$ cat config.mk
export PLATFORM = ihp-sg13g2
export DESIGN_NAME = mem_arbiter
export DESIGN_NICKNAME = d
export VERILOG_FILES = /design/src/rtl/mem_pkg.sv /design/src/rtl/mem_arbiter_tagpipe.sv /design/src/rtl/mem_arbiter.sv
export SDC_FILE = /design/constraint.sdc
export NUM_CORES = 1
export LEC_CHECK = 0
export ABC_CLOCK_PERIOD_IN_PS = 800
export BUFFER_PORTS_ARGS = -buffer_cell sg13g2_buf_1
export CAP_MARGIN = 30
export CORE_MARGIN = 20
export CORE_UTILIZATION = 25
export CTS_BUF_LIST = sg13g2_buf_2 sg13g2_buf_4 sg13g2_buf_8
export DETAILED_ROUTE_END_ITERATION = 16
export PLACE_DENSITY = 0.6
export SLEW_MARGIN = 0
export SYNTH_ARGS = -nofsm -noshare
export SYNTH_HDL_FRONTEND = slang
export SYNTH_HIERARCHICAL = 1
export SYNTH_SLANG_ARGS = --single-unit
export TNS_END_PERCENT = 20
$ cat constraint.sdc
create_clock -name clk -period 0.8 [get_ports clk]
set_input_delay 0.12 -clock clk [delete_from_list [all_inputs] [get_ports clk]]
set_output_delay 0.12 -clock clk [all_outputs]
set_load 0.05 [all_outputs]
$ cat src/rtl/mem_pkg.sv
// Shared definitions for the data-BRAM arbiter: bus widths, port indices
// and the read-ownership tag carried alongside every in-flight access.
package mem_pkg;

  localparam int MEM_AW = 19;
  localparam int MEM_DW = 32;
  localparam int MEM_BE = 4;

  localparam logic PORT_EXEC = 1'b0;
  localparam logic PORT_LOAD = 1'b1;

  typedef struct packed {
    logic valid;
    logic port;
  } rd_tag_t;

endpackage

$ cat src/rtl/mem_arbiter_tagpipe.sv
// RD_LAT-deep shift register of read tags; the last stage lines up with the
// BRAM read data. Async clear drops every in-flight read.
module mem_arbiter_tagpipe
  import mem_pkg::*;
#(
  parameter int RD_LAT = 2
) (
  input  logic    clk,
  input  logic    rstn,
  input  rd_tag_t tag_in,
  output rd_tag_t tag_out
);

  rd_tag_t pipe [RD_LAT];

  always_ff @(posedge clk or negedge rstn) begin
    if (!rstn) begin
      for (int i = 0; i < RD_LAT; i++) pipe[i] <= '0;
    end else begin
      pipe[0] <= tag_in;
      for (int i = 1; i < RD_LAT; i++) pipe[i] <= pipe[i-1];
    end
  end

  assign tag_out = pipe[RD_LAT-1];

endmodule

$ cat src/rtl/mem_arbiter.sv
// Two-port arbiter in front of the single-port data BRAM. Conflicts go to the
// exec port, or round-robin when MEM_ARBITER_RR_EN is defined.
module mem_arbiter
  import mem_pkg::*;
#(
  parameter int RD_LAT = 2
) (
  input  logic              clk,
  input  logic              rstn,
  input  logic              req0,
  input  logic [MEM_BE-1:0] we0,
  input  logic [MEM_AW-1:0] addr0,
  input  logic [MEM_DW-1:0] wdata0,
  input  logic              req1,
  input  logic [MEM_BE-1:0] we1,
  input  logic [MEM_AW-1:0] addr1,
  input  logic [MEM_DW-1:0] wdata1,
  output logic              gnt0,
  output logic              gnt1,
  output logic              rvalid0,
  output logic              rvalid1,
  output logic [MEM_DW-1:0] rdata,
  output logic              mem_enable,
  output logic [MEM_BE-1:0] mem_wea,
  output logic [MEM_AW-1:0] mem_addr,
  output logic [MEM_DW-1:0] mem_wdata,
  input  logic [MEM_DW-1:0] mem_rdata
);

  // Handshake: a requester holds req/we/addr/wdata until it sees gnt; the
  // request is ignored in its own gnt cycle so a held req never issues twice.
  logic    elig0, elig1, pick1, issue;
  rd_tag_t tag_in, tag_out;

`ifdef MEM_ARBITER_RR_EN
  logic last1;  // port granted most recently; resets to 1 so exec wins first

  always_ff @(posedge clk or negedge rstn) begin
    if (!rstn)      last1 <= PORT_LOAD;
    else if (issue) last1 <= pick1;
  end
`endif

  always_comb begin
    elig0 = req0 & ~gnt0;
    elig1 = req1 & ~gnt1;
    issue = elig0 | elig1;
`ifdef MEM_ARBITER_RR_EN
    pick1 = elig1 & (~elig0 | ~last1);
`else
    pick1 = elig1 & ~elig0;
`endif
  end

  always_ff @(posedge clk or negedge rstn) begin
    if (!rstn) begin
      gnt0       <= 1'b0;
      gnt1       <= 1'b0;
      mem_enable <= 1'b0;
      mem_wea    <= '0;
      mem_addr   <= '0;
      mem_wdata  <= '0;
    end else begin
      gnt0       <= issue & ~pick1;
      gnt1       <= pick1;
      mem_enable <= issue;
      mem_wea    <= '0;
      if (issue) begin
        mem_wea   <= pick1 ? we1    : we0;
        mem_addr  <= pick1 ? addr1  : addr0;
        mem_wdata <= pick1 ? wdata1 : wdata0;
      end
    end
  end

  // Tag enters the pipe as the BRAM samples the command, so its last stage
  // coincides with valid mem_rdata.
  always_comb begin
    tag_in       = '0;
    tag_in.valid = mem_enable & (mem_wea == '0);
    tag_in.port  = gnt1;
  end

  mem_arbiter_tagpipe #(.RD_LAT(RD_LAT)) u_tagpipe (
    .clk     (clk),
    .rstn    (rstn),
    .tag_in  (tag_in),
    .tag_out (tag_out)
  );

  assign rvalid0 = tag_out.valid & (tag_out.port == PORT_EXEC);
  assign rvalid1 = tag_out.valid & (tag_out.port == PORT_LOAD);
  assign rdata   = mem_rdata;

endmodule

Word level (Yosys, flattened, before mapping)
Index checks and enable logic that the tools add are counted.
{"block": "word_totals", "register_bits": 62, "in_bits": 146, "output_inout_bits": 92}
{"block": "op_classes", "n_mux": 4, "n_bitwise": 13, "n_reduce_logical": 1}
{"cell": "$mux W32", "count": 1}
{"cell": "$mux W19", "count": 1}
{"cell": "$mux W4", "count": 2}
{"cell": "$and A1 B1 Y1", "count": 7}
{"cell": "$not A1 Y1", "count": 5}
{"cell": "$logic_not A4 Y1", "count": 1}
{"cell": "$or A1 B1 Y1", "count": 1}

Logic depth before layout (Yosys ltp)
Gate-level depths: netlist of run 1.
{"block": "depth", "ltp_word": 6, "ltp_mapped": 5, "mapped_depth_nobuf": 4}

Modules after synthesis
The synthesis of run 1 kept the hierarchy.
{"module": "mem_arbiter", "instances": 1, "cells_each": 221, "area_per_inst_um2": 5401.5, "seq_area_each_um2": 2841.4}
{"module": "mem_arbiter_tagpipe", "instances": 1, "cells_each": 6, "area_per_inst_um2": 210.5, "seq_area_each_um2": 196.0}

Least setup slack after synthesis of run 1
OpenSTA, ideal clock, no wires.
{"block": "synth_timing", "path_type": "register to register", "from": "register gnt1", "to": "register mem_addr[10]", "setup_time_ns": 0.122, "arrival_ns": 0.906, "t_required_ns": 0.678, "path_slack_ns": -0.227, "path_stages_with_launch": 6, "path_buffers": 2, "synth_period_minus_slack_ns": 1.027, "path_cell_list": "dfrbpq_1 -> nand2b_2 -> buf_8 -> buf_16 -> mux2_1 -> mux2_1"}
{"block": "synth_via", "elab_chain_cells": 4}
{"element": "from (decl)", "line_no": "mem_arbiter.sv:19", "source": "output logic gnt1,"}
{"element": "from (signal assigned)", "line_no": "mem_arbiter.sv:65", "source": "gnt1 <= pick1;"}
{"element": "$not A1 Y1 (*)", "line_no": "mem_arbiter.sv:46", "source": "elig1 = req1 & ~gnt1;"}
{"element": "$and A1 B1 Y1 (*)", "line_no": "mem_arbiter.sv:46"}
{"element": "$and A1 B1 Y1", "line_no": "mem_arbiter.sv:51", "source": "pick1 = elig1 & ~elig0;"}
{"element": "$mux W19", "line_no": "mem_arbiter.sv:70", "source": "mem_addr <= pick1 ? addr1 : addr0;"}
{"element": "to (signal assigned)", "line_no": "mem_arbiter.sv:70"}
{"element": "to (decl)", "line_no": "mem_arbiter.sv:25", "source": "output logic [MEM_AW-1:0] mem_addr,"}
Mark *: on every way between the ends. The rest lies on a longest branch, timed or not.
A chain may end at the register's enable or synchronous reset.

Worst setup path after layout of run 1
{"block": "layout_timing", "from": "register gnt1", "to": "register mem_wdata[28]"}
{"block": "layout_via", "elab_chain_cells": 4}
{"element": "$not A1 Y1 (*)", "line_no": "mem_arbiter.sv:46"}
{"element": "$and A1 B1 Y1 (*)", "line_no": "mem_arbiter.sv:46"}
{"element": "$and A1 B1 Y1", "line_no": "mem_arbiter.sv:51"}
{"element": "$mux W32", "line_no": "mem_arbiter.sv:71", "source": "mem_wdata <= pick1 ? wdata1 : wdata0;"}
{"element": "to (signal assigned)", "line_no": "mem_arbiter.sv:71"}
{"element": "to (decl)", "line_no": "mem_arbiter.sv:26", "source": "output logic [MEM_DW-1:0] mem_wdata,"}
Marks and branches as above.

==> results of run 1 <==
-- report_power, final --
part           internal [mW]  total [mW]  switching, mW
logic                  0.869        2.01           1.15
registers               4.66        4.78          0.126
clock network           1.84        2.79          0.951
-- registers in the layout, summed over array words and instances, names as in the netlist --
name               count
mem_wdata             32
u_tagpipe/pipe         2
u_tagpipe/tag_out      2
mem_addr              19
mem_wea                4
mem_enable             1
gnt0                   1
gnt1                   1
-- kinds of logic after synthesis --
| kind of cell | Yosys count | share of synthesized area [%] |
|---|---|---|
| AOI/OAI and AO/OA | 4 | 0.9053 |
| buffers and inverters | 47 | 9.926 |
| DFF | 62 | 54.12 |
| muxes | 102 | 32.98 |
| and+or+nand+nor | 12 | 2.069 |
-- what timing repair did --
item / CTS / global route
endpoints found under the setup margin: 55 / 61
resized for setup: 15 / 7
pin swaps: 3 / 2
setup buffers: 3 / 5
-- layout make-up --
type	count	area (um^2)
clock buffer	29	509.8
clock inverter	2	10.89
fill	1348	13800
inverter	1	10.89
multi-input combinational	118	2027
sequential	62	3041
timing repair buffer	214	2045
-- worst min-delay path by stage --
stage                       from              endpoint  slack [ns]  cells after the start
2_1_floorplan  u_tagpipe/pipe[2]  u_tagpipe/tag_out[0]        0.18                      0
3_3_place_gp   u_tagpipe/pipe[2]  u_tagpipe/tag_out[0]        0.18                      0
6_report                  we1[2]            mem_wea[2]        0.08                      2
5_1_grt                 addr0[5]           mem_addr[5]        0.06                      2
4_1_cts               wdata0[29]         mem_wdata[29]        0.06                      2
3_5_place_dp   u_tagpipe/pipe[3]  u_tagpipe/tag_out[1]        0.18                      0
-- cell usage in the layout (no fill, tap or decap), types with 2 or more instances in the layout --
cell type	count
buf_2	19
nand2b_2	2
buf_1	178
mux2_1	102
dfrbpq_2	2
and2_1	6
dfrbpq_1	60
buf_4	9
inv_1	2
buf_8	33
a21o_1	4
buf_16	4
-- through the flow --
stage	area (um^2)	setup TNS (ns)	setup slack, ns
final	7644	-2.635	-0.07481
after global routing	7644	-5.332	-0.1281
after CTS	7568	-3.448	-0.08733
after detailed placement	6918	-3.940	-0.1259
after global placement	6918	-3.124	-0.08902
after floorplan	5616	-6.987	-0.1364
-- worst register-to-register path, stage by stage (launching register included) --
cell,delay (ns)
dfrbpq_2,0.18
nand2b_2,0.12
buf_8,0.11
buf_8,0.09
mux2_1,0.13
mux2_1,0.12
-- routing by layer --
metal   vias up  track usage, %
Metal1     1205               -
Metal2      978           12.25
Metal3       23           9.360
Metal4        0          0.3091
Metal5        -               0
==> impl_metrics.ini, run 1 <==
[power_and_ir_drop]
peakVddDrop_uv = 9929
powerDensity_mw_per_mm2 = 1254
finalPower_mw = 9.584
p_leak_nw = 922.0

[die]
die_area_mm2 = 0.03603
die-width_um = 189.8
nWellTaps = 0
io_pins = 238
fp.dieH_um = 189.8
rows = 38
core_mm2 = 0.02144
start_util_pct = 26.17

[timing]
setup_viol = 56
hold_viol_final = 0
fin_crit_ns = 0.8748
fin_crit_sh_pct = 109.4
worst_slew_pin_slew_ns = 0.2399
slew_violations = 0
fmax_mhz = 1143
drv_fanout = 1
whs_ns = 0.08445
setup_slack_ns = -0.07481
skew_ns = 0.003497
slew_headroom_pct = 90.43
rsz0062_at_grt = yes

[detailed_routing]
ant_nets = 0
first_pass_iters = 4
vias = 2206
routedWlPerCell_um = 34.23
totalWireLength_um = 14580
first_iter_violations = 46
top_layer = Metal4
wl_metal2_um = 7336
wl_metal3_um = 6936
drc = 0
viasPerCell = 5.178
dr_wl_metal4_um = 310

[place]
gp_congestion = 0.5808
portBuffers = 173
placedCellCount = 387
dp_hpwl_um = 12370

[worst_setup_path]
critPathMaxFanout = 8
critPathSlowestCell = dfrbpq_2
path_depth = 5
r2r_slack_ns = -0.07
critPathRequiredTime_ns = 0.90
crit_chain = nand2b_2 > buf_8 > buf_8 > mux2_1 > mux2_1
start_kind = register
cp.arrival_ns = 0.98
r2r-end = mem_wdata[28]
r2r_cells = 5
crit_path_end_kind = register
setup.worst_path.start = gnt1
timing_worst_setup_path_type = register to register
timing.rr.start = gnt1
crit_end = mem_wdata[28]
path_buf_inv = 2
crit_family = multiplexers
cpPeakStageDelay_ns = 0.18

[synthesis]
syn_area_mm2 = 0.005612
syn_inst = 227
synth_top_area_share_pct = 54.12
synthFlopType = dfrbpq_1
yosysTopAreaCell = dfrbpq_1
syn_area_per_cell_um2 = 24.72
synth_nets = 373
ys_ff_latch = 62
synth_warnings = 4
synth_seq_area_share_pct = 54.12
synth_most_common_cell = mux2_1
synth_common_cells = mux2_1 (102), dfrbpq_1 (62), buf_1 (34), and2_1 (6), buf_2 (6)
synth_area_leaders = dfrbpq_1 (54%), mux2_1 (33%), buf_1 (4.4%), buf_16 (4.0%), and2_1 (0.97%)
yosysUniqueCellTypes = 15

[layout]
final_cells = 426
insertedDiodeCount = 0
syn_to_final_growth_pct = 36.21
final_nets = 560
layout-drive-gt1-share_pct = 16.90
fin_util_pct = 35.65

[clock_network]
insertion_delay_ns = 0.22
cts_max_level = 4
cts_tree = done
cts_sinks = 62
clkTransAtPathRegs_ns = 0.03
cts_hold_buf = 0
cts_buffers = 17
clockBufferDepth = 2
cts_root_buffer = buf_8

[grt]
grt_overflow = 0
grt_max_degree = 17
track_usage_pct = 5.398
grt_pass1_wl_um = 20870
grt_pass1_vias = 2561
antenna_found_initial = 0

[worst_hold_path]
hold_class = input pin to register

[run]
max-cap-violations = 0

[run_status]
status = finished, violations left
violations = fanout limit, setup timing
No activity file was read; power rests on OpenSTA's default activity.
==> run 2, diff against run 1 <==
--- a/config.mk
+++ b/config.mk
@@ -13,6 +13,7 @@
 export CTS_BUF_LIST = sg13g2_buf_2 sg13g2_buf_4 sg13g2_buf_8
 export DETAILED_ROUTE_END_ITERATION = 16
 export PLACE_DENSITY = 0.6
+export RECOVER_POWER = 50
 export SLEW_MARGIN = 0
 export SYNTH_ARGS = -nofsm -noshare
 export SYNTH_HDL_FRONTEND = slang
==> run 2 against run 1 <==
  * The run still ends with fanout limit, setup timing unresolved
  * Worst setup slack is essentially flat
  * Utilization shrank 0.46 points
  * Clock-buffer cell count is the same
  * Combinational power is essentially flat
  * Non-clock buffer count is the same
  * Critical path depth is the same
  * Final cell count is the same
  * Maximum frequency is essentially flat
==> impl_metrics.ini, run 2 (synthesis results as in run 1) <==
[die]
die_area_mm2 = 0.03603
die-width_um = 189.8
rows = 38
core_mm2 = 0.02144
fp.dieH_um = 189.8
nWellTaps = 0
start_util_pct = 26.17
io_pins = 238

[grt]
track_usage_pct = 5.398
grt_pass1_vias = 2561
grt_overflow = 0
grt_max_degree = 17
grt_pass1_wl_um = 20870
antenna_found_initial = 0

[timing]
hold_viol_final = 0
rsz0062_at_grt = yes
setup_slack_ns = -0.07466
fin_crit_sh_pct = 109.3
worst_slew_pin_slew_ns = 0.2537
fin_crit_ns = 0.8747
drv_fanout = 1
skew_ns = 0.003639
setup_viol = 56
slew_violations = 0
fmax_mhz = 1143
slew_headroom_pct = 89.88
whs_ns = 0.08446

[worst_setup_path]
timing.rr.start = gnt1
timing_worst_setup_path_type = register to register
crit_family = multiplexers
critPathRequiredTime_ns = 0.90
cp.arrival_ns = 0.98
setup.worst_path.start = gnt1
path_buf_inv = 2
crit_path_end_kind = register
crit_chain = nand2b_2 > buf_8 > buf_8 > mux2_1 > mux2_1
critPathMaxFanout = 8
cpPeakStageDelay_ns = 0.18
critPathSlowestCell = dfrbpq_2
start_kind = register

[layout]
largest_reg_flops = 32
final_nets = 560
regMostFlops = mem_wdata
final_cell_mix = buf_1 (184), mux2_1 (102), dfrbpq_1 (60)
syn_to_final_growth_pct = 34.46
insertedDiodeCount = 0
mostFrequentLayoutCell = buf_1
top_regs = mem_wdata x32, mem_addr x19, mem_wea x4
design_area_mm2 = 0.007546
layout-drive-gt1-share_pct = 15.49

[power_and_ir_drop]
peakVddDrop_uv = 7022
p_leak_nw = 924.1
powerDensity_mw_per_mm2 = 1266

[run_status]
violations = fanout limit, setup timing
status = finished, violations left

[detailed_routing]
routedWlPerCell_um = 34.24
viasPerCell = 5.200
vias = 2215
drc = 0
first_iter_violations = 49
totalWireLength_um = 14590
ant_nets = 0
first_pass_iters = 4

[clock_network]
cts_sinks = 62
clkTransAtPathRegs_ns = 0.03
insertion_delay_ns = 0.22
cts_root_buffer = buf_8
cts_tree = done
cts_buffers = 17
clockBufferDepth = 2
cts_max_level = 4

[worst_hold_path]
hold_class = input pin to register
min_from = we1[2]

[place]
portBuffers = 173
pre_cts_slack_ns = -0.1259
dp_hpwl_um = 12370
gp_congestion = 0.5808
placed_area_mm2 = 0.006918

[run]
max-cap-violations = 0
-- run 2: cell type report --
cell class | instances | area, um^2
Fill cell | 1358 | 13900
Timing Repair Buffer | 214 | 1947
Multi-Input combinational cell | 118 | 2027
Sequential cell | 62 | 3041
Inverter | 1 | 10.89
Clock inverter | 2 | 10.89
Clock buffer | 29 | 509.8
-- run 2: stage by stage --
| stage | setup TNS (ns) | power, mW | instances | utilization (%) |
|---|---|---|---|---|
| 2_1_floorplan | -6.987 | 6.349 | 227 | - |
| 3_3_place_gp | -3.124 | 6.756 | 387 | 32.26 |
| 3_5_place_dp | -3.940 | 6.785 | 387 | 32.26 |
| 4_1_cts | -3.448 | 9.689 | 421 | 35.29 |
| 5_1_grt | -5.332 | 9.952 | 426 | 35.19 |
| 6_report | -2.647 | 9.556 | 426 | 35.19 |
-- run 2: final timing paths --
| path | endpoint | slack (ns) | cells after the start |
|---|---|---|---|
| min in group asynchronous | mem_wdata[15] | 0.27 | 2 |
| hold reg to reg | u_tagpipe/tag_out[1] | 0.19 | 0 |
| setup / recovery | mem_wdata[28] | -0.07 | 5 |
| max in group asynchronous | mem_wdata[2] | 0.12 | 3 |
| hold / removal | mem_wea[2] | 0.08 | 2 |
| setup reg to reg | mem_wdata[28] | -0.07 | 5 |
-- run 2: where the power goes --
group          switching [mW]  total (mW)  internal, mW
combinational            1.14        1.99         0.846
clock                   0.952        2.79          1.84
sequential              0.126        4.78          4.65
-- run 2: what timing repair did --
item	4_1_cts	5_1_grt
pin swaps	3	2
gates resized for setup	15	7
hold buffers	0	0
endpoints found under the setup margin	55	61
gates cloned	0	0
setup buffers	3	5
-- run 2: worst register-to-register path, stage delays in order (launching register included) --
cell	delay (ns)
dfrbpq_2	0.18
nand2b_2	0.12
buf_8	0.11
buf_8	0.09
mux2_1	0.13
mux2_1	0.12
-- run 2: layer usage --
layer / global-route usage [%] / routed length [um] / share of wire, % / up-vias
Metal1: - / - / - / 1203
Metal2: 12.25 / 7293 / 50 / 987
Metal3: 9.360 / 6948 / 48 / 25
Metal4: 0.3091 / 345 / 2.4 / 0
Metal5: 0 / 0 / 0 / -
==> run 3, diff against run 2 <==
--- a/config.mk
+++ b/config.mk
@@ -10,7 +10,6 @@
 export CAP_MARGIN = 30
 export CORE_MARGIN = 20
 export CORE_UTILIZATION = 25
-export CTS_BUF_LIST = sg13g2_buf_2 sg13g2_buf_4 sg13g2_buf_8
 export DETAILED_ROUTE_END_ITERATION = 16
 export PLACE_DENSITY = 0.6
 export RECOVER_POWER = 50
==> run 3 against run 2 <==
  * The flow still finishes with violations (fanout limit, setup timing)
  * Utilization rose by 6.2 points
  * Register-to-register slack lost 0.06 ns
  * Worst setup slack got worse by 0.057 ns
  * Clock power rose by 56%
  * Routed wire length grew 4.9%
  * Critical path type unchanged
==> impl_metrics.ini, run 3 (synthesis results as in run 1) <==
[layout]
fin_util_pct = 41.39
top_regs = mem_wdata x32, mem_addr x19, mem_wea x4
layout-drive-gt1-share_pct = 24.89
fillers = 1250
largest_reg_flops = 32
insertedDiodeCount = 0
mostFrequentLayoutCell = buf_1
final_nets = 588
final_cell_mix = buf_1 (141), mux2_1 (102), dfrbpq_1 (54)
regMostFlops = mem_wdata
syn_to_final_growth_pct = 58.16

[detailed_routing]
vias = 2325
routedWlPerCell_um = 33.70
viasPerCell = 5.121
totalWireLength_um = 15300
ant_nets = 0
drc = 0
first_pass_iters = 4
first_iter_violations = 66

[grt]
grt_overflow = 0
antenna_found_initial = 0
track_usage_pct = 5.441
grt_busiest_layer = Metal2
grt_pass1_wl_um = 21060
grt_max_degree = 17
grtUsagemetal2_pct = 12.48
metal4_usage_pct = 0.3091
use_metal3_pct = 9.341
grt_pass1_vias = 2585

[die]
core_mm2 = 0.02144
fp.dieH_um = 189.8
rows = 38
die_area_mm2 = 0.03603
start_util_pct = 26.17
io_pins = 238
die-width_um = 189.8
nWellTaps = 0

[clock_network]
insertion_delay_ns = 0.30
cts_max_level = 4
clockBufferDepth = 2
cts_buffers = 17
cts_root_buffer = buf_8
clkTransAtPathRegs_ns = 0.03
cts_tree = done
cts_sinks = 62

[timing]
drv_fanout = 1
fmax_mhz = 1073
worst_slew_pin_slew_ns = 0.2377
slew_violations = 0
fin_crit_sh_pct = 116.5
slew_headroom_pct = 90.52
rsz0062_at_grt = yes
setup_viol = 56
skew_ns = 0.009962
hold_viol_final = 0
setup_slack_ns = -0.1318
fin_crit_ns = 0.9318
fin_setup_tns_ns = -3.118

[power_and_ir_drop]
peakVddDrop_uv = 7689
powerDensity_mw_per_mm2 = 1310
p_leak_nw = 883.1

[place]
gp_congestion = 0.5808
pre_cts_slack_ns = -0.1259
dp_hpwl_um = 12370
portBuffers = 173

[worst_hold_path]
hold_class = input pin to register
holdPathEnd = mem_wea[0]
min_from = we1[0]
holdPathStages = 2

[run_status]
status = finished, violations left
violations = fanout limit, setup timing

[worst_setup_path]
cp.arrival_ns = 1.11
timing.rr.start = gnt1
r2r-end = mem_wdata[20]
crit_path_end_kind = register
r2r_slack_ns = -0.13
start_kind = register
critPathMaxFanout = 8
critPathRequiredTime_ns = 0.98
timing_worst_setup_path_type = register to register
r2r_cells = 6

[run]
max-cap-violations = 0
## run 3: changes by cell type in the layout (fill, tap and decap cells not counted), moves of 6 or more
cell | previous run | this run
buf_8 | 27 | 38
buf_4 | 9 | 15
buf_16 | 4 | 20
buf_2 | 19 | 27
dfrbpq_1 | 60 | 54
buf_1 | 184 | 141
dfrbpq_2 | 2 | 8
dlygate4sd3_1 | 0 | 30
## run 3: worst max path at each step
stage | start | end | cells past startpoint | slack (ns)
floorplan | gnt1 | mem_addr[10] | 5 | -0.14
global placement | gnt0 | mem_wea[0] | 5 | -0.09
detailed placement | gnt0 | mem_wea[1] | 5 | -0.13
CTS | gnt1 | mem_addr[1] | 5 | -0.09
global route | gnt1 | mem_wdata[20] | 6 | -0.17
finish | gnt1 | mem_wdata[20] | 6 | -0.13
## run 3: final cells by class
| cell class | instances | area, um^2 | area share (%) |
|---|---|---|---|
| Multi-Input combinational cell | 118 | 2027 | 22.83 |
| Sequential cell | 62 | 3052 | 34.38 |
| Inverter | 1 | 7.258 | 0.08177 |
| Clock inverter | 2 | 10.89 | 0.1226 |
| Clock buffer | 29 | 836.4 | 9.424 |
| Timing Repair Buffer | 242 | 2943 | 33.16 |
## run 3: what timing repair did
item                                    4_1_cts  5_1_grt
hold buffers                                  4       26
hold endpoints to repair                      4       26
pin swaps                                     6        6
resized for setup                            68       69
setup buffers                                 4        2
endpoints found under the setup margin      111       91
## run 3: per-stage QoR
step	instances	total power, mW	hold WS (ns)	area (um^2)
after global placement	387	6.756	0.1844	6918
after floorplan	227	6.349	0.1836	5616
after detailed placement	387	6.785	0.1842	6918
after global routing	454	12.06	-0.006716	8876
final	454	11.63	0.01616	8876
after CTS	426	11.37	0.0006008	8065
## run 3: per-layer routing
metal | routed length [um] | part of all wire, % | vias up
Metal1 | - | - | 1254
Metal2 | 8042 | 53 | 1053
Metal3 | 7035 | 46 | 18
Metal5 | 0 | 0 | -
Metal4 | 221 | 1.4 | 0
## run 3: report_power, final
part / switching [mW] / internal (mW)
clock: 1.20 / 3.16
combinational: 1.16 / 1.27
sequential: 0.176 / 4.67
total: 2.53 / 9.10
## run 3: worst max-delay path: stages, from the launching register on
cell      delay (ns)
dfrbpq_2        0.18
nand2b_2        0.12
buf_8           0.11
buf_2           0.08
buf_8           0.08
mux2_1          0.13
mux2_1          0.12
